$ cat src/rtl/conv32_8_sched_if.sv
// Bundle of signals between the lane sources, the conv32_8 serializer and the
// round-robin scheduler.
//   master : scheduler view (drives grants, the word to conv32_8 and tag outputs)
//   slave  : environment view (lanes + conv32_8 byte-valid)
// Signals:
//   req_valid/req_data/req_ready : per-lane word handshake (lane i at bits [32*i+31:32*i])
//   in_data32/in32               : word and word-valid to conv32_8
//   out8                         : conv32_8 byte-valid
//   out_tag/out_tag_valid        : lane index of the current output byte
//   err_orphan                   : sticky flag, byte seen with no word in flight
interface conv32_8_sched_if #(
  parameter int unsigned N_REQ = 4,
  parameter int unsigned TAG_W = 2
);
  logic [N_REQ-1:0]    req_valid;
  logic [32*N_REQ-1:0] req_data;
  logic [N_REQ-1:0]    req_ready;
  logic [31:0]         in_data32;
  logic                in32;
  logic                out8;
  logic [TAG_W-1:0]    out_tag;
  logic                out_tag_valid;
  logic                err_orphan;

  modport master (
    input  req_valid, req_data, out8,
    output req_ready, in_data32, in32, out_tag, out_tag_valid, err_orphan
  );

  modport slave (
    output req_valid, req_data, out8,
    input  req_ready, in_data32, in32, out_tag, out_tag_valid, err_orphan
  );
endinterface

$ cat src/rtl/conv32_8_sched.sv
// Round-robin scheduler sharing one conv32_8 (32->8 serializer) among N_REQ
// lanes. Runs at the clk_4f rate, issues at most one word per 4-cycle frame
// (arbitration only in phase 3) and tags every serialized byte with its lane.
// Ports:
//   clk   : clk_4f-rate clock
//   reset : asynchronous, active-low
//   bus   : conv32_8_sched_if.master (lane handshake, conv32_8 side, tag outputs)
module conv32_8_sched #(
  parameter int unsigned N_REQ    = 4,
  parameter int unsigned TAG_W    = 2,
  parameter int unsigned TAGQ_DEP = 4
) (
  input logic              clk,
  input logic              reset,
  conv32_8_sched_if.master bus
);

  localparam int unsigned PTR_W = (TAGQ_DEP > 1) ? $clog2(TAGQ_DEP) : 1;
  localparam int unsigned CNT_W = $clog2(TAGQ_DEP + 1);

  typedef enum logic {IDLE = 1'b0, ACTIVE = 1'b1} state_t;

  state_t           state, state_nxt;
  logic [31:0]      data_q, data_nxt;
  logic [1:0]       phase;
  logic [TAG_W-1:0] rr_ptr;
  logic [TAG_W-1:0] tag_mem [TAGQ_DEP];
  logic [PTR_W-1:0] wr_ptr, rd_ptr;
  logic [CNT_W-1:0] count;
  logic [1:0]       byte_cnt;
  logic             err_q;
  logic             q_empty, q_full, pop, push, can_grant, hit;
  logic [TAG_W-1:0] grant_idx;
  logic [N_REQ-1:0] grant_oh;

  // First valid lane after ptr (wrapping); returns {hit, index}.
  function automatic logic [TAG_W:0] pick(input logic [N_REQ-1:0] v,
                                          input logic [TAG_W-1:0] ptr);
    logic             found;
    logic [TAG_W-1:0] idx;
    logic [N_REQ-1:0] sh;
    int unsigned      j;
    found = 1'b0;
    idx   = '0;
    for (int unsigned k = 1; k <= N_REQ; k++) begin
      j  = (32'(ptr) + k) % N_REQ;
      sh = v >> j;
      if (!found && sh[0]) begin
        found = 1'b1;
        idx   = TAG_W'(j);
      end
    end
    return {found, idx};
  endfunction

  // Tag queue status; the 4th byte of a word retires its tag.
  assign q_empty   = (count == '0);
  assign q_full    = (count == CNT_W'(TAGQ_DEP));
  assign pop       = bus.out8 && !q_empty && (byte_cnt == 2'd3);
  assign can_grant = !q_full || pop;

  // Phase-3 arbitration; the grant is the handshake cycle.
  always_comb begin
    {hit, grant_idx} = pick(bus.req_valid, rr_ptr);
    push     = (phase == 2'd3) && hit && can_grant;
    grant_oh = push ? (N_REQ'(1) << grant_idx) : '0;
  end

  // FSM state register (also holds the word presented to conv32_8).
  always_ff @(posedge clk or negedge reset) begin
    if (!reset) begin
      state  <= IDLE;
      data_q <= '0;
    end else begin
      state  <= state_nxt;
      data_q <= data_nxt;
    end
  end

  // Next state: the word only changes at the edge that ends phase 3.
  always_comb begin
    state_nxt = state;
    data_nxt  = data_q;
    if (phase == 2'd3) begin
      if (push) begin
        state_nxt = ACTIVE;
        data_nxt  = 32'(bus.req_data >> (32'(grant_idx) * 32'd32));
      end else begin
        state_nxt = IDLE;
        data_nxt  = '0;
      end
    end
  end

  // Frame phase, round-robin pointer, tag queue, byte counter, orphan flag.
  always_ff @(posedge clk or negedge reset) begin
    if (!reset) begin
      phase    <= 2'd0;
      rr_ptr   <= TAG_W'(N_REQ - 1);
      wr_ptr   <= '0;
      rd_ptr   <= '0;
      count    <= '0;
      byte_cnt <= 2'd0;
      err_q    <= 1'b0;
      for (int unsigned i = 0; i < TAGQ_DEP; i++) tag_mem[i] <= '0;
    end else begin
      phase <= phase + 2'd1;
      if (push) begin
        rr_ptr          <= grant_idx;
        tag_mem[wr_ptr] <= grant_idx;
        wr_ptr          <= wr_ptr + PTR_W'(1);
      end
      if (pop) rd_ptr <= rd_ptr + PTR_W'(1);
      if (push && !pop)      count <= count + CNT_W'(1);
      else if (pop && !push) count <= count - CNT_W'(1);
      // Orphan bytes do not advance the byte count.
      if (bus.out8 && !q_empty) byte_cnt <= byte_cnt + 2'd1;
      if (bus.out8 && q_empty)  err_q    <= 1'b1;
    end
  end

  assign bus.req_ready     = grant_oh;
  assign bus.in_data32     = data_q;
  assign bus.in32          = (state == ACTIVE);
  assign bus.out_tag       = tag_mem[rd_ptr];
  assign bus.out_tag_valid = bus.out8 && !q_empty;
  assign bus.err_orphan    = err_q;

endmodule

$ cat src/flat_wrapper.sv
// flat-port wrapper written by rule: the top's interface ports become plain ports
module conv32_8_sched_flat 
#(
  parameter int unsigned N_REQ    = 4,
  parameter int unsigned TAG_W    = 2,
  parameter int unsigned TAGQ_DEP = 4
)
  (clk, reset, bus_req_valid, bus_req_data, bus_out8, bus_req_ready, bus_in_data32, bus_in32, bus_out_tag, bus_out_tag_valid, bus_err_orphan);
  conv32_8_sched_if #(.N_REQ(N_REQ), .TAG_W(TAG_W)) bus_i ();
  input logic clk;
  input logic reset;
  input wire logic [$bits(bus_i.req_valid)-1:0] bus_req_valid;
  input wire logic [$bits(bus_i.req_data)-1:0] bus_req_data;
  input wire logic [$bits(bus_i.out8)-1:0] bus_out8;
  output wire logic [$bits(bus_i.req_ready)-1:0] bus_req_ready;
  output wire logic [$bits(bus_i.in_data32)-1:0] bus_in_data32;
  output wire logic [$bits(bus_i.in32)-1:0] bus_in32;
  output wire logic [$bits(bus_i.out_tag)-1:0] bus_out_tag;
  output wire logic [$bits(bus_i.out_tag_valid)-1:0] bus_out_tag_valid;
  output wire logic [$bits(bus_i.err_orphan)-1:0] bus_err_orphan;
  assign bus_i.req_valid = bus_req_valid;
  assign bus_i.req_data = bus_req_data;
  assign bus_i.out8 = bus_out8;
  assign bus_req_ready = bus_i.req_ready;
  assign bus_in_data32 = bus_i.in_data32;
  assign bus_in32 = bus_i.in32;
  assign bus_out_tag = bus_i.out_tag;
  assign bus_out_tag_valid = bus_i.out_tag_valid;
  assign bus_err_orphan = bus_i.err_orphan;
  conv32_8_sched #(.N_REQ(N_REQ), .TAG_W(TAG_W), .TAGQ_DEP(TAGQ_DEP)) u_core (.clk(clk), .reset(reset), .bus(bus_i));
endmodule
$ cat config.mk
export PLATFORM = ihp-sg13g2
export DESIGN_NAME = conv32_8_sched_flat
export DESIGN_NICKNAME = d
export VERILOG_FILES = /design/src/rtl/conv32_8_sched_if.sv /design/src/rtl/conv32_8_sched.sv /design/src/flat_wrapper.sv
export SDC_FILE = /design/constraint.sdc
export NUM_CORES = 1
export LEC_CHECK = 0
export BUFFER_PORTS_ARGS = -buffer_cell sg13g2_buf_2
export CAP_MARGIN = 40
export CORE_MARGIN = 18
export CORE_UTILIZATION = 53
export CTS_CLUSTER_SIZE = 8
export DETAILED_ROUTE_END_ITERATION = 16
export GPL_ROUTABILITY_DRIVEN = 0
export PLACE_DENSITY = 0.88
export SKIP_LAST_GASP = 1
export SLEW_MARGIN = 20
export SYNTH_ARGS = -nofsm -noshare
export SYNTH_HDL_FRONTEND = slang
export SYNTH_SLANG_ARGS = --single-unit
$ cat constraint.sdc
create_clock -name clk -period 2.9 [get_ports clk]
set_input_delay 0.145 -clock clk [delete_from_list [all_inputs] [get_ports clk]]
set_output_delay 0.145 -clock clk [all_outputs]
set_load 0.02 [all_outputs]
$ cat ihp-sg13g2_excerpts/config.mk
# Excerpt of ihp-sg13g2/config.mk
# A value set with ?= is a default, which the design's own settings replace.
export DONT_USE_CELLS += \
sg13g2_lgcp_1 \
sg13g2_sighold \
sg13g2_slgcp_1 \
sg13g2_dfrbp_2
export IO_PLACER_V ?= Metal2
export IO_PLACER_H ?= Metal3
export MIN_ROUTING_LAYER    ?= Metal2
export MAX_ROUTING_LAYER    ?= Metal5
$ cat ihp-sg13g2_excerpts/tech.lef
# Excerpt of ihp-sg13g2/lef/sg13g2_tech.lef
LAYER Metal1
  TYPE ROUTING ;
  DIRECTION HORIZONTAL ;
  PITCH 0.42 ;
  WIDTH 0.16 ;
END Metal1
LAYER Metal2
  TYPE ROUTING ;
  DIRECTION VERTICAL ;
  PITCH 0.48 ;
  WIDTH 0.20 ;
END Metal2
LAYER Metal3
  TYPE ROUTING ;
  DIRECTION HORIZONTAL ;
  PITCH 0.42 ;
  WIDTH 0.20 ;
END Metal3
LAYER Metal4
  TYPE ROUTING ;
  DIRECTION VERTICAL ;
  PITCH 0.48 ;
  WIDTH 0.20 ;
END Metal4
LAYER Metal5
  TYPE ROUTING ;
  DIRECTION HORIZONTAL ;
  PITCH 0.42 ;
  WIDTH 0.20 ;
END Metal5
# Excerpt of ihp-sg13g2/lef/sg13g2_stdcell.lef
SITE CoreSite
  CLASS CORE ;
  SIZE 0.48 BY 3.78 ;
END CoreSite
$ cat ihp-sg13g2_excerpts/setRC.tcl
# Excerpt of ihp-sg13g2/setRC.tcl
# Resistance in kohm and capacitance in pF, per um of wire. Final timing uses extracted values instead.
set_layer_rc -layer Metal2 -resistance 2.53519E-03 -capacitance 1.69121E-04
set_layer_rc -layer Metal3 -resistance 1.54329E-03 -capacitance 1.82832E-04
set_layer_rc -layer Metal4 -resistance 6.31424E-04 -capacitance 1.66454E-04
set_layer_rc -layer Metal5 -resistance 6.84051E-04 -capacitance 8.57431E-05
set_wire_rc -signal -resistance 2.07259E-03 -capacitance 1.73072E-04
set_wire_rc -clock -resistance 2.48603E-03 -capacitance 1.44812E-04
$ cat ihp-sg13g2_excerpts/cells.lib
/* Parts of the Liberty data used for synthesis and timing (excerpt, values as in the source).
   Cells: for some kinds of gate, the type with the most total area after synthesis (run 1). Some
   cells of the worst setup path after synthesis (run 1) are included. Delay tables are given for
   some arcs of that path, cut to the rows and columns near its slews and loads. Other cells,
   attributes and tables are omitted. */
/* ihp-sg13g2/lib/sg13g2_stdcell_typ_1p20V_25C.lib */
library (sg13g2_stdcell_typ_1p20V_25C) {
  delay_model : table_lookup;
  capacitive_load_unit (1,pf);
  leakage_power_unit : "1pW";
  time_unit : "1ns";
  voltage_unit : "1V";
  nom_temperature : 25;
  nom_voltage : 1.2;
  operating_conditions (sg13g2_stdcell_typ_1p20V_25C) {
    process : 1;
    temperature : 25;
    voltage : 1.2;
  }
  lu_table_template (TIMING_DELAY_7x7ds1) {
    variable_1 : input_net_transition;
    variable_2 : total_output_net_capacitance;
  }
  cell (sg13g2_a22oi_1) {
    area : 10.8486;
    cell_leakage_power : 138.865;
    pin (Y) {
      direction : "output";
      function : "!((A1*A2)+(B1*B2))";
      max_capacitance : 0.3;
    }
    pin (A1) {
      direction : "input";
      capacitance : 0.00310361;
      rise_capacitance : 0.00308057;
      fall_capacitance : 0.00312665;
    }
    pin (A2) {
      direction : "input";
      capacitance : 0.00309569;
      rise_capacitance : 0.00314706;
      fall_capacitance : 0.00304433;
    }
    pin (B1) {
      direction : "input";
      capacitance : 0.00303787;
      rise_capacitance : 0.00317505;
      fall_capacitance : 0.0029007;
    }
    pin (B2) {
      direction : "input";
      capacitance : 0.00301539;
      rise_capacitance : 0.00307879;
      fall_capacitance : 0.002952;
    }
  }
  cell (sg13g2_and2_1) {
    area : 9.072;
    pin (X) {
      direction : "output";
      function : "(A*B)";
      max_capacitance : 0.3;
      timing () {
        related_pin : "A";
        timing_sense : positive_unate;
        timing_type : combinational;
        cell_rise (TIMING_DELAY_7x7ds1) {
          index_1 ("0.0186, 0.0966, 0.174");
          index_2 ("0.001, 0.0234");
          values ( \
            "0.0662975, 0.135082", \
            "0.0984872, 0.168245", \
            "0.119611, 0.190195" \
          );
        }
      }
    }
    pin (A) {
      direction : "input";
      capacitance : 0.00254256;
      rise_capacitance : 0.00254437;
      fall_capacitance : 0.00254074;
    }
    pin (B) {
      direction : "input";
      capacitance : 0.00253612;
      rise_capacitance : 0.0025895;
      fall_capacitance : 0.00248274;
    }
  }
  cell (sg13g2_buf_16) {
    area : 45.36;
    cell_leakage_power : 1385.39;
    pin (X) {
      direction : "output";
      function : "A";
      max_capacitance : 4.8;
    }
    pin (A) {
      direction : "input";
      capacitance : 0.0170499;
      rise_capacitance : 0.0173358;
      fall_capacitance : 0.016764;
    }
  }
  cell (sg13g2_buf_2) {
    area : 9.072;
    pin (X) {
      direction : "output";
      function : "A";
      max_capacitance : 0.6;
      timing () {
        related_pin : "A";
        timing_sense : positive_unate;
        timing_type : combinational;
        cell_rise (TIMING_DELAY_7x7ds1) {
          index_1 ("0.0966, 0.174");
          index_2 ("0.001, 0.0468");
          values ( \
            "0.0935084, 0.164723", \
            "0.117733, 0.190429" \
          );
        }
      }
    }
    pin (A) {
      direction : "input";
      capacitance : 0.00261926;
      rise_capacitance : 0.002663;
      fall_capacitance : 0.00257552;
    }
  }
  cell (sg13g2_dfrbpq_1) {
    area : 48.9888;
    cell_leakage_power : 510.516;
    pin (Q) {
      direction : "output";
      function : "IQ";
      max_capacitance : 0.3;
    }
    pin (CLK) {
      direction : "input";
      capacitance : 0.00276968;
      rise_capacitance : 0.00296935;
      fall_capacitance : 0.00253673;
    }
    pin (D) {
      direction : "input";
      capacitance : 0.00141962;
      rise_capacitance : 0.00140953;
      fall_capacitance : 0.00142972;
    }
    pin (RESET_B) {
      direction : "input";
      capacitance : 0.00508666;
      rise_capacitance : 0.00509659;
      fall_capacitance : 0.00507838;
    }
    ff (IQ,IQN) {
      clear : "RESET_B'";
      clocked_on : "CLK";
      next_state : "D";
    }
  }
  cell (sg13g2_inv_2) {
    area : 7.2576;
    pin (Y) {
      direction : "output";
      function : "!(A)";
      max_capacitance : 0.6;
      timing () {
        related_pin : "A";
        timing_sense : negative_unate;
        timing_type : combinational;
        cell_rise (TIMING_DELAY_7x7ds1) {
          index_1 ("0.0186, 0.0966");
          index_2 ("0.001, 0.0468");
          values ( \
            "0.0178818, 0.0843021", \
            "0.0336635, 0.126716" \
          );
        }
      }
    }
    pin (A) {
      direction : "input";
      capacitance : 0.00567488;
      rise_capacitance : 0.0057764;
      fall_capacitance : 0.00557335;
    }
  }
  cell (sg13g2_mux2_1) {
    area : 18.144;
    cell_leakage_power : 246.339;
    pin (X) {
      direction : "output";
      function : "(!S*A0)+(S*A1)";
      max_capacitance : 0.3;
    }
    pin (A0) {
      direction : "input";
      capacitance : 0.00278055;
      rise_capacitance : 0.00282301;
      fall_capacitance : 0.00273808;
    }
    pin (A1) {
      direction : "input";
      capacitance : 0.00288461;
      rise_capacitance : 0.0029269;
      fall_capacitance : 0.00284232;
    }
    pin (S) {
      direction : "input";
      capacitance : 0.00505031;
      rise_capacitance : 0.00509659;
      fall_capacitance : 0.00500403;
    }
  }
  cell (sg13g2_nand2_1) {
    area : 7.2576;
    cell_leakage_power : 81.2456;
    pin (Y) {
      direction : "output";
      function : "!(A*B)";
      max_capacitance : 0.3;
    }
    pin (A) {
      direction : "input";
      capacitance : 0.00288593;
      rise_capacitance : 0.00292764;
      fall_capacitance : 0.00284422;
    }
    pin (B) {
      direction : "input";
      capacitance : 0.00297812;
      rise_capacitance : 0.00309603;
      fall_capacitance : 0.0028602;
    }
  }
  cell (sg13g2_nor2b_1) {
    area : 9.072;
    pin (Y) {
      direction : "output";
      function : "!(A+!B_N)";
      max_capacitance : 0.3;
      timing () {
        related_pin : "B_N";
        timing_sense : positive_unate;
        timing_type : combinational;
        cell_rise (TIMING_DELAY_7x7ds1) {
          index_1 ("0.0186, 0.0966");
          index_2 ("0.001, 0.0234");
          values ( \
            "0.0718906, 0.203199", \
            "0.105429, 0.236985" \
          );
        }
      }
    }
    pin (A) {
      direction : "input";
      capacitance : 0.00292348;
      rise_capacitance : 0.00299738;
      fall_capacitance : 0.00284958;
    }
    pin (B_N) {
      direction : "input";
      capacitance : 0.00226593;
      rise_capacitance : 0.00229613;
      fall_capacitance : 0.00223574;
    }
  }
}
Word level (Yosys, flattened, before mapping)
Index checks and enable logic that the tools add are counted.

Register bits after elaboration: 55. Input port bits: 135. Output and inout port bits: 41. Word-level logic and storage cells: 77.

$add $sub $neg: 10. Magnitude comparators: 3. Equal/unequal tests: 3. Shift-type cells: 6. Muxes and demuxes: 19. Bitwise logic cells: 2. Reductions and logical operators: 21.

Operator list (count): $shr A128 B7 Y32 (1); $mux W32 (1); $shr A4 B2 Y1 (4); $mux W2 (7); $add A2 B1 Y2 const B (6); $logic_and A1 B1 Y1 (11); $bwmux W8 (1); $logic_not A1 Y1 (7); $ge A3 B3 Y1 const B (2); $mux W3 (2); $not A2 Y3 (2); $mux W1 (5); $add A2 B2 Y2 const B (2); $bmux W2 S2 (1); $demux W2 S2 (1); $eq A2 B2 Y1 const B (2); $mux W4 (1); $shl A1 B2 Y4 const A (1); $add A3 B1 Y3 const B (1); $eq A3 B3 Y1 const B (1); $logic_not A3 Y1 (1); $lt A3 B1 Y1 const B (1); $sub A3 B1 Y3 const B (1); $reduce_bool A2 Y1 (1); $logic_or A1 B1 Y1 (1).

Logic depth before layout (Yosys ltp)
Gate-level depths: netlist (run 1).

Word-level depth: 18. Depth in mapped cells: 10. Gate-level depth less buffers: 6.

Worst setup path after synthesis (run 1)
No wires, ideal clock.

Path kind: flip-flop to output port. From: register u_core.rr_ptr[1]. To: output port bus_req_ready[3]. Arrival: 1107 ps. Path slack: 1648 ps. Cell stages (with the launch flop): 9. Path through: dfrbpq_1 > inv_2 > mux2_1 > a221oi_1 > buf_2 > and2_1 > buf_8 > buf_8 > nor2b_1.

Cells in the longest elaborated chain, start to end: 15.

RTL lines: start, declared (line conv32_8_sched.sv:26) `logic [TAG_W-1:0] rr_ptr;`; start signal, assigned (line conv32_8_sched.sv:99) `rr_ptr <= TAG_W'(N_REQ - 1);`; start signal, assigned (line conv32_8_sched.sv:109) `rr_ptr <= grant_idx;`; $add A2 B1 Y2 (line conv32_8_sched.sv:46) `j = (32'(ptr) + k) % N_REQ;`; $shr A4 B2 Y1 (line conv32_8_sched.sv:47) `sh = v >> j;`; $mux W1 (line conv32_8_sched.sv:48) `if (!found && sh[0]) begin`; $logic_not A1 Y1 (line conv32_8_sched.sv:48); $logic_and A1 B1 Y1 (line conv32_8_sched.sv:48); $mux W1 (line conv32_8_sched.sv:48); $logic_not A1 Y1 (line conv32_8_sched.sv:48); $logic_and A1 B1 Y1 (line conv32_8_sched.sv:48); $mux W1 (line conv32_8_sched.sv:48); $logic_not A1 Y1 (line conv32_8_sched.sv:48); $logic_and A1 B1 Y1 (line conv32_8_sched.sv:48); $mux W1 (line conv32_8_sched.sv:48); $logic_and A1 B1 Y1 (2 in a row) (line conv32_8_sched.sv:65) `push = (phase == 2'd3) && hit && can_grant;`; $mux W4 * (line conv32_8_sched.sv:66) `grant_oh = push ? (N_REQ'(1) << grant_idx) : '0;`; end, declared (line flat_wrapper.sv:15) `output wire logic [$bits(bus_i.req_ready)-1:0] bus_req_ready;`.

Every way passes the cells marked *; elsewhere a longest branch is shown, timed or not.

Worst setup path in the final report (run 1)
From: register u_core.rr_ptr[0]. To: register u_core.data_q[28] (netlist: u_core.bus.in_data32[28]).

Cells in the longest elaborated chain, start to end: 15.

RTL lines: parallel branches: the longest is 14 deep, another holds $add A2 B1 Y2; $mux W32 * (line conv32_8_sched.sv:85) `if (push) begin`; end signal, assigned (line conv32_8_sched.sv:76) `data_q <= data_nxt;`; end, declared (line conv32_8_sched.sv:24) `logic [31:0] data_q, data_nxt;`.

Mark *: on every way between the ends. A chain may end at the register's enable or synchronous reset.

Use of the excerpt's cells after synthesis (run 1)
Instances and area: dfrbpq_1 (count 55, total area 2694.4 um2); mux2_1 (count 72, total area 1306.4 um2); nand2_1 (count 74, total area 537.1 um2); a22oi_1 (count 32, total area 347.2 um2); buf_16 (count 6, total area 272.2 um2); and2_1 (count 5, total area 45.4 um2); nor2b_1 (count 5, total area 45.4 um2); buf_2 (count 2, total area 18.1 um2); inv_2 (count 1, total area 7.3 um2); other types (19) (count 69, total area 821.9 um2); all cells (count 321, total area 6095.2 um2).

Slew, load and delay along the worst setup path after synthesis (run 1)
No wires, ideal clock.

Path kind: flip-flop to output port. Clock arrival at the launching flip-flop: 0.0000 ns.

Arc by arc: dfrbpq_1 (arc CLK to Q, edges rise to fall, input transition 0.0000 ns, fanout 5, load capacitance 0.0190 pF, cell delay 0.1894 ns, output arrival 0.1894 ns); inv_2 (arc A to Y, edges fall to rise, input transition 0.0662 ns, fanout 2, load capacitance 0.0081 pF, cell delay 0.0403 ns, output arrival 0.2297 ns); mux2_1 (arc S to X, edges rise to fall, input transition 0.0326 ns, fanout 1, load capacitance 0.0030 pF, cell delay 0.1504 ns, output arrival 0.3801 ns); a221oi_1 (arc A2 to Y, edges fall to rise, input transition 0.0358 ns, fanout 1, load capacitance 0.0027 pF, cell delay 0.1401 ns, output arrival 0.5202 ns); buf_2 (arc A to X, edges rise to rise, input transition 0.1045 ns, fanout 7, load capacitance 0.0227 pF, cell delay 0.1298 ns, output arrival 0.6501 ns); and2_1 (arc A to X, edges rise to rise, input transition 0.0596 ns, fanout 1, load capacitance 0.0087 pF, cell delay 0.1071 ns, output arrival 0.7571 ns); buf_8 (arc A to X, edges rise to rise, input transition 0.0495 ns, fanout 8, load capacitance 0.0420 pF, cell delay 0.0870 ns, output arrival 0.8441 ns); buf_8 (arc A to X, edges rise to rise, input transition 0.0354 ns, fanout 10, load capacitance 0.0301 pF, cell delay 0.0754 ns, output arrival 0.9196 ns); nor2b_1 (arc B_N to Y, edges rise to rise, input transition 0.0291 ns, fanout 1, load capacitance 0.0200 pF, cell delay 0.1878 ns, output arrival 1.1074 ns).

Arrival: 1.1074 ns. Data required time: 2.7550 ns. Path slack: 1.6476 ns.

==> results of run 1 <==
## registers in the layout, indices dropped and copies added (netlist names)
signal	count
u_core.bus.in_data32	32
u_core.tag_mem	8
u_core.count	3
u_core.byte_cnt	2
u_core.phase	2
u_core.rd_ptr	2
u_core.rr_ptr	2
u_core.wr_ptr	2
u_core.bus.err_orphan	1
u_core.bus.in32	1
## power by group
part / internal (mW) / total (mW) / switching, mW
clock: 0.115 / 0.262 / 0.146
combinational: 0.458 / 0.855 / 0.397
sequential: 1.39 / 1.51 / 0.125
total: 1.96 / 2.63 / 0.668
## synthesized netlist by cell type (2+ instances only)
cell      number  area share
nand2_1       74       0.088
mux2_1        72        0.21
dfrbpq_1      55        0.44
a22oi_1       32       0.057
o21ai_1       10       0.015
buf_8          7       0.027
nor2_1         7      0.0083
buf_1          6      0.0071
buf_16         6       0.045
nand3_1        6      0.0089
and2_1         5      0.0074
inv_1          5      0.0045
nor2b_1        5      0.0074
nor3_1         4      0.0060
xnor2_1        4      0.0095
a21o_1         3      0.0063
a21oi_1        3      0.0045
xor2_1         3      0.0071
a221oi_1       2      0.0048
buf_2          2      0.0030
mux4_1         2       0.013
nand2_2        2      0.0036
## per-layer routing
layer / vias to the layer above / routed length, um / global-route usage / share of wire
Metal1: 1578 / - / - / -
Metal2: 1380 / 8390 / 0.253 / 0.58
Metal3: 88 / 5380 / 0.120 / 0.37
Metal4: 0 / 611 / 0.00551 / 0.042
Metal5: - / 0 / 0 / 0
## critical path, stage by stage (launching register included)
cell,delay (ps)
dfrbpq_1,230
nand2_1,90
mux2_1,130
a221oi_1,400
and2_1,240
buf_1,190
buf_1,200
buf_1,160
a22oi_1,100
nand2_1,50
## placed cells by master, fill, tap and decap left out
master / count
buf_2: 178
nand2_1: 74
mux2_1: 72
dfrbpq_1: 55
a22oi_1: 32
buf_1: 31
o21ai_1: 10
buf_4: 9
nor2_1: 7
inv_1: 6
nand3_1: 6
nor2b_1: 5
and2_1: 5
nor3_1: 4
xnor2_1: 4
xor2_1: 3
a21o_1: 3
a21oi_1: 3
a221oi_1: 2
nand2_2: 2
mux4_1: 2
inv_2: 1
a21oi_2: 1
nor2_2: 1
and3_1: 1
or2_1: 1
nand3b_1: 1
## final cells by class
cell class	instances	area [um2]	area share
clock buffers	9	131	0.0172
clock inverters	1	5.44	0.000719
inverters	6	34.5	0.00455
multi-input cells	239	2870	0.379
flip-flops and latches	55	2690	0.356
repair buffers	209	1840	0.243
## path summary, 6_finish.rpt
| check | cells after the start | endpoint | slack [ps] |
|---|---|---|---|
| min in group asynchronous | 1 | u_core.bus.in_data32[24] | 130 |
| hold reg to reg | 1 | u_core.phase[0] | 290 |
| hold / removal | 2 | u_core.bus.err_orphan | 120 |
| setup / recovery | 9 | u_core.bus.in_data32[28] | 990 |
| max in group asynchronous | 4 | u_core.bus.in_data32[31] | 2000 |
| setup reg to reg | 9 | u_core.bus.in_data32[28] | 990 |
## kinds of logic after synthesis
family                    count (synthesis)
buffers and inverters                    27
muxes                                    74
AOI/OAI and AO/OA                        51
xor gates and xnor gates                  7
and+or+nand+nor                         107
DFF                                      55
==> metrics.md, run 1 <==
| Metric | Value |
|---|---|
| Power per cell area | 347 nW/um2 |
| TritonCTS clock tree | done |
| Syn. warnings | 1 |
| Post-synthesis xor/xnor area fraction | 0.0167 |
| Mapped Cells | 321 |
| Die width | 143 um |
| Final nets | 655 |
| Status | finished, final reports clean |
| Final slew viol count | 0 |
| CP startpoint kind | flop |
| CP startpoint | u_core.rr_ptr[0] |
| Antenna Nets Post-Route | 0 |
| Setup Skew | 4.33 ps |
| Post-cts sizing count | 0 |
| Power Total | 2.63 mW |
| Fin crit share | 0.658 |
| DR vias/cell | 5.87 |
| Slew HR | 0.821 |
| Total CTS buffers | 9 |
| Tap Cells | 0 |
| Clk Latency, worst-skew pair | 220 ps |
| Core Footprint | 11300 um2 |
| Largest net degree at the start of global routing | 9 |
| Post-synthesis cell type count | 28 |
| Post-Syn Area | 6100 um2 |
| Crit-path max FO | 7 |
| Final hold slack | 121 ps |
| # port buffers | 175 |
| Synthesized area per cell | 19.0 um2 |
| Die ar. | 20500 um2 |
| WL final | 14400 um |
| Final setup violation count | 0 |
| First-pass GRT wire length | 20800 um |
| RR Startpoint | u_core.rr_ptr[0] |
| Min-Delay Path Class | in2reg |
| HPWL after DPL | 12200 um |
| Hold-fix buffers, CTS | 0 |
| Worst-path clk slew | 50 ps |
| Post-synthesis simple-gate area fraction | 0.137 |
| DP Worst Slack | 1050 ps |
| Final cell count without fillers | 519 |
| CP Capture Type | flop |
| RSZ-0062 raised after global routing | false |
| Hold Vio Cnt, Final | 0 |
| Setup WS post-layout | 993 ps |
| Vias in the first global route | 3073 |
| Sequential element share of the synthesized area | 0.442 |
| Post-synthesis mux area share | 0.227 |
| Starting density of the core | 0.541 |
| Fill cell count | 536 |
| Critical path type | reg2reg |
| Iter 0 DRT Violations | 195 |
| Setup TNS | 0 ps |
| Largest family of logic cells by synthesized area | multiplexers |
| Required time of the critical path | 3010 ps |
| # diodes | 0 |
| Site Rows | 28 |
| Hold path startpoint | bus_out8 |
| Vias post-DR | 3046 |
| Slew @ Worst Pin | 450 ps |
| Setup Fix Bufs, Post-CTS | 0 |
| Longest Clk Path Bufs | 2 |
| Root Buffer | buf_4 |
| Dpl cells | 509 |
| Mapped Nets | 456 |
| Remaining DRCs | 0 |
| Final Util | 0.671 |
| Compound-Gate Fraction of Synth Area | 0.0897 |
| Ports | 176 |
| Post-synth top flop | dfrbpq_1 |
| Synthesis-to-finish area growth | 24.2% |
| Min Tclk post-route | 1910 ps |
| Arrival time at the worst endpoint | 2010 ps |
| Max-fanout violation count | 0 |
| Initial antenna violation count | 0 |
| DR WL/cell | 27.7 um |
| Overall fraction of global-route tracks in use | 0.0903 |
| Register bit total from synthesis | 55 |
| Proportion of layout cells with a drive suffix above 1 | 0.370 |
| Max cap viols | 0 |
| Die H | 143 um |
| F_max | 524 MHz |
| Clock sinks | 55 |
| DRT Pass-1 Iters | 4 |
| Placed Area | 7440 um2 |
| Clock H-tree levels | 3 |
| Leakage | 286 nW |
| Overflow left after global routing | 0 |
| Post-Layout Inst Area | 7570 um2 |
| VDD IR max | 5.56 mV |
Power figures use the tool's default switching activity.
==> inputs of run 2 (changes only) <==
- ABC_AREA: not set -> 1
- CORE_UTILIZATION: 53 -> 47
- PLACE_DENSITY: 0.88 -> 0.79
- clock period: 2.9 -> 1.61 ns (I/O delays scaled with it)
==> metrics.md, run 2 <==
| Metric | Value |
|---|---|
| Tap Cells | 0 (unchanged) |
| Final cell count without fillers | 853 (+64%) |
| Post-synth top area share | 0.357 (-0.0854) |
| Final setup violation count | 0 (unchanged) |
| Vias post-DR | 4446 (+46%) |
| Slew @ Worst Pin | 256 ps (-194 ps) |
| RR Startpoint | u_core.rr_ptr[0] |
| Critical path type | reg2out |
| Synth top cells by count | nand2_1, nor2_1, inv_1 |
| Final slew viol count | 0 (unchanged) |
| Clock H-tree levels | 3 (unchanged) |
| Overall fraction of global-route tracks in use | 0.0948 (+0.00449) |
| Commonest non-fill, non-tap cell in the layout | buf_2 |
| Proportion of layout cells with a drive suffix above 1 | 0.370 (+0.000515) |
| Cell taking the most area after synthesis | dfrbpq_1 |
| Status | finished, final reports clean |
| Largest cells by area after synthesis | dfrbpq_1, nand2_1, nor2b_2, nor2_1, nor3_1 |
| Max-fanout violation count | 0 (unchanged) |
| Synthesized area per cell | 12.2 um2 (-36%) |
| Post-synth top flop | dfrbpq_1 |
| HPWL after DPL | 15900 um (+30%) |
| Metal3 wire length | 8450 um (+57%) |
| Min-Delay Path Class | in2reg |
| Metal4 WL post-DR | 876 um (+43%) |
| Root Buffer | buf_4 |
| Top-count cell post-synth | nand2_1 |
| Register bit total from synthesis | 55 (unchanged) |
| Clock sinks | 55 (unchanged) |
| First-pass GRT wire length | 28900 um (+39%) |
| Iter 0 DRT Violations | 263 (+35%) |
| Worst Path Buf+Inv | 6 (+3) |
| Setup WS post-layout | 7.56 ps (-985 ps) |
| Clk Latency, worst-skew pair | 230 ps (about the same) |
| Starting density of the core | 0.480 (-0.0608) |
| F_max | 624 MHz |
| Initial antenna violation count | 0 (unchanged) |
| WL final | 19400 um (+35%) |
| Die ar. | 26500 um2 (+29%) |
| Synthesis-to-finish area growth | 30.5% |
| Worst-path clk slew | 50 ps (about the same) |
| Longest Clk Path Bufs | 2 (unchanged) |
| Hold Vio Cnt, Final | 0 (unchanged) |
| Core Footprint | 15700 um2 (+40%) |
| Commonest non-fill, non-tap cells in the layout | buf_2, nand2_1, inv_1 |
| CP startpoint | u_core.rr_ptr[0] |
| Min Tclk post-route | 1600 ps |
| Sequential element share of the synthesized area | 0.357 (-0.0854) |
| Fin crit share | 0.995 |
| Hold-fix buffers, CTS | 0 (unchanged) |
| CP startpoint kind | flop |
| Mapped Cells | 620 (+93%) |
| Post-Syn Area | 7560 um2 (+24%) |
| Critical path depth in cells | 14 (+5) |
| Die width | 163 um (+14%) |
| Ports | 176 (unchanged) |
| Total CTS buffers | 9 (unchanged) |
| Setup Skew | 5.40 ps (+1.06 ps) |
| Overflow left after global routing | 0 (unchanged) |
| Remaining DRCs | 0 (unchanged) |
| Arrival time at the worst endpoint | 1520 ps (-490 ps) |
| Crit-path max FO | 8 (+1) |
| Syn. warnings | 1 (unchanged) |
| TritonCTS clock tree | done |
| DP Worst Slack | 6.10 ps (-1040 ps) |
| DR vias/cell | 5.21 (-11%) |
| Final nets | 989 (+51%) |
| Max cap viols | 0 (unchanged) |
| Largest register FFs | 32 (unchanged) |
| Dpl cells | 822 (+61%) |
| CP max-delay cell | dfrbpq_2 |
| Vias in the first global route | 4532 (+47%) |
| Critical Path Most Common Cell | nand2_2 |
| Antenna Nets Post-Route | 0 (unchanged) |
| Area taken by flip-flops and latches | 2700 um2 (about the same) |
| CP Cell Sequence | buf_8 -> inv_8 -> nand2_2 -> nand2_2 -> nand2_2 -> inv_2 -> o21ai_1 -> nand2_1 -> nor2b_2 -> buf_8 -> buf_16 -> nand2_2 -> nor2_2 -> buf_8 |
| RSZ-0062 raised after global routing | true |
| DR WL/cell | 22.7 um (-18%) |
| Post-synthesis cell type count | 27 (-3.6%) |
| # port buffers | 175 (unchanged) |
| Min-Delay Path Depth | 3 (+1) |
| Area of the multi-input gates | 4020 um2 (+40%) |
| Metal2 Routed Length | 10000 um (+20%) |
| # diodes | 0 (unchanged) |
| Slew HR | 0.898 (+0.0774) |
| CP top delay family | simple AND/OR/NAND/NOR gates |
| Largest net degree at the start of global routing | 9 (unchanged) |
| Site Rows | 33 (+18%) |
| Die H | 163 um (+14%) |
| Mapped Nets | 755 (+66%) |
| Register-to-Register Path Depth | 14 (+5) |
| CP max stage delay | 210 ps (-190 ps) |
| Fill cell count | 846 (+58%) |
| CP Capture Type | primary output |
| Required time of the critical path | 1530 ps (-1480 ps) |
| DRT Pass-1 Iters | 4 (unchanged) |
| Hold path startpoint | bus_out8 |
| Final Util | 0.626 (-0.0453) |
| Final hold slack | 41.4 ps (-80.1 ps) |
## run 2: cell type report
cell class | instances | area share
multi-input cells | 446 | 0.407
inverters | 87 | 0.0497
clock inverters | 1 | 0.000552
flip-flops and latches | 55 | 0.273
repair buffers | 255 | 0.256
clock buffers | 9 | 0.0132
## run 2: cells by family after synthesis
family	share of synthesized area
AND/OR/NAND/NOR	0.471
buffers and inverters	0.124
flip-flops	0.357
AO/OA/AOI/OAI	0.0274
XOR/XNOR	0.0211
## run 2: per-stage QoR
| step | TNS, ps | instance area (um2) |
|---|---|---|
| 2_1_floorplan | 0 | 7560 |
| 3_3_place_gp | 0 | 9210 |
| 3_5_place_dp | 0 | 9210 |
| 4_1_cts | -55.4 | 9430 |
| 5_1_grt | -2140 | 9860 |
| 6_report | 0 | 9860 |
## run 2: worst paths after layout
check / endpoint / slack, ps
hold / removal: u_core.bus.err_orphan / 40
hold reg to reg: u_core.phase[0] / 270
setup reg to reg: u_core.bus.in_data32[1] / 50
max in group asynchronous: u_core.bus.in_data32[23] / 1000
min in group asynchronous: u_core.phase[1] / 90
setup / recovery: bus_req_ready[1] / 8
## run 2: per-layer routing
| metal | track usage | vias to the layer above | part of all wire |
|---|---|---|---|
| Metal1 | - | 2373 | - |
| Metal2 | 0.231 | 1934 | 0.52 |
| Metal3 | 0.152 | 139 | 0.44 |
| Metal4 | 0.00552 | 0 | 0.045 |
| Metal5 | 0 | - | 0 |
## run 2: worst register-to-register path: cells and delay by family, from the launching register on
kind / cells / stage delay [ps]
xor+xnor: 1 / 140
buf+inv: 3 / 350
flops: 1 / 210
simple gates: 10 / 760
## run 2: repair_timing
item                                    in CTS  in global routing
pin swaps                                    3                 15
setup buffers                                4                 18
endpoints found under the setup margin       6                 36
resized for setup                            7                 51
Power of run 2 is not shown: default switching activity piles up to over one toggle a cycle in this logic, so the estimate is an artifact.
==> inputs of run 3 (changes only) <==
- CORE_ASPECT_RATIO: not set -> 2
- HOLD_SLACK_MARGIN: not set -> 0.08
==> metrics.md, run 3 (synthesis gave the netlist of run 2 again) <==
| Metric | Value |
|---|---|
| Status | finished, final reports clean |
| Commonest non-fill, non-tap cell in the layout | buf_2 |
| First-pass GRT wire length | 29200 um (+1.0%) |
| Ports | 176 (unchanged) |
| Die H | 215 um (+32%) |
| # port buffers | 175 (unchanged) |
| # diodes | 0 (unchanged) |
| Die width | 126 um (-23%) |
| Clk Latency, worst-skew pair | 180 ps (-50 ps) |
| Worst-path clk slew | 30 ps (-20 ps) |
| Vias post-DR | 4632 (+4.2%) |
| Min-Delay Path Class | in2reg |
| Tap Cells | 0 (unchanged) |
| Final slew viol count | 0 (unchanged) |
| Commonest non-fill, non-tap cells in the layout | buf_2, nand2_1, inv_1 |
| Fin crit share | 0.973 (-0.0222) |
| Arrival time at the worst endpoint | 1620 ps (+100 ps) |
| Overflow left after global routing | 0 (unchanged) |
| Hold Vio Cnt, Final | 0 (unchanged) |
| Overall fraction of global-route tracks in use | 0.0992 (+0.00443) |
| Starting density of the core | 0.476 (-0.00346) |
| Critical path type | reg2reg |
| Die ar. | 27100 um2 (+2.1%) |
| CP startpoint kind | flop |
| Final nets | 983 (-0.61%) |
| WL final | 20100 um (+3.8%) |
| Max cap viols | 0 (unchanged) |
| DRT Pass-1 Iters | 4 (unchanged) |
| Clock sinks | 55 (unchanged) |
| CP Capture Type | flop |
| Iter 0 DRT Violations | 223 (-15%) |
| DR vias/cell | 5.47 (+4.9%) |
| Slew HR | 0.907 (+0.00943) |
| Crit-path max FO | 8 (unchanged) |
| Clock H-tree levels | 3 (unchanged) |
| Initial antenna violation count | 0 (unchanged) |
| Required time of the critical path | 1670 ps (+140 ps) |
| Setup WS post-layout | 43.3 ps (+35.7 ps) |
| F_max | 638 MHz (+2.3%) |
| Max-fanout violation count | 0 (unchanged) |
| Total CTS buffers | 9 (unchanged) |
| Remaining DRCs | 0 (unchanged) |
| Longest Clk Path Bufs | 2 (unchanged) |
| Largest net degree at the start of global routing | 9 (unchanged) |
| Root Buffer | buf_8 |
| Slew @ Worst Pin | 232 ps (-23.7 ps) |
| Fill cell count | 876 (+3.5%) |
| Synthesis-to-finish area growth | 30.5% (about the same) |
| DP Worst Slack | -33.4 ps (-39.5 ps) |
| Final setup violation count | 0 (unchanged) |
| Setup Skew | 2.79 ps (-2.61 ps) |
| Vias in the first global route | 4419 (-2.5%) |
| RSZ-0062 raised after global routing | true |
| Site Rows | 47 (+42%) |
| Largest register FFs | 32 (unchanged) |
| Antenna Nets Post-Route | 0 (unchanged) |
| Min Tclk post-route | 1570 ps (-35.7 ps) |
| HPWL after DPL | 16800 um (+5.9%) |
| Proportion of layout cells with a drive suffix above 1 | 0.383 (+0.0121) |
| Core Footprint | 15900 um2 (+0.73%) |
| TritonCTS clock tree | done |
| DR WL/cell | 23.7 um (+4.5%) |
-- run 3: changes by cell type in the layout (fill, tap and decap cells not counted), sizes merged --
cell         previous run  this run
dlygate4sd3             0         1
buf                   264       257
-- run 3: metal layers --
layer   up-vias  GRT usage  part of all wire  routed length [um]
Metal1     2365          -                 -                   -
Metal4        0    0.00660             0.063                1280
Metal3      180      0.135              0.39                7800
Metal5        -          0                 0                   0
Metal2     2087      0.275              0.55               11000
-- run 3: stage by stage --
stage / std cells / util / cell area [um2] / TNS, ps / hold slack (ps)
after global routing: 847 / 0.621 / 9860 / -1010 / 88.6
after global placement: 822 / 0.586 / 9290 / 0 / 257
after detailed placement: 822 / 0.586 / 9290 / -85.0 / 257
after CTS: 833 / 0.601 / 9540 / -22.2 / 93.7
after floorplan: 620 / - / 7560 / 0 / 178
final: 847 / 0.621 / 9860 / 0 / 103
-- run 3: worst max-delay path, stage by stage (launching register included) --
cell,delay (ps)
dfrbpq_2,200
buf_8,90
nand2_1,80
nand2_2,80
nand2_2,70
inv_2,40
nor2_2,40
nand2_1,40
nand3_1,120
nand2_2,110
buf_4,140
buf_2,130
nor3_1,60
nor2_1,70
nand2_1,70
nand2_1,40
nand2_1,50
-- run 3: final timing paths --
path	end	slack (ps)	startpoint	depth (start not counted)
max in group asynchronous	u_core.bus.in_data32[9]	620	reset	4
max	u_core.bus.in_data32[23]	40	u_core.rr_ptr[0]	16
min	u_core.bus.err_orphan	100	bus_out8	3
max reg2reg	u_core.bus.in_data32[23]	40	u_core.rr_ptr[0]	16
min reg2reg	u_core.phase[1]	280	u_core.phase[1]	1
min in group asynchronous	u_core.bus.in_data32[13]	450	reset	2
-- run 3: final cells by class --
type,instances,area (um2),area share
clock buffers,9,212,0.0215
clock inverters,1,5.44,0.000552
inverters,87,494,0.0501
multi-input cells,446,4040,0.410
flip-flops and latches,55,2700,0.274
repair buffers,249,2400,0.244
-- run 3: what timing repair did --
action                                  4_1_cts  5_1_grt
hold buffers                                  1        0
gates resized for setup                       4       45
endpoints found under the setup margin       14       40
setup buffers                                 0       14
endpoints found under the hold margin         1        0
pin swaps                                     0        9
Power of run 3 is left out for the same reason.
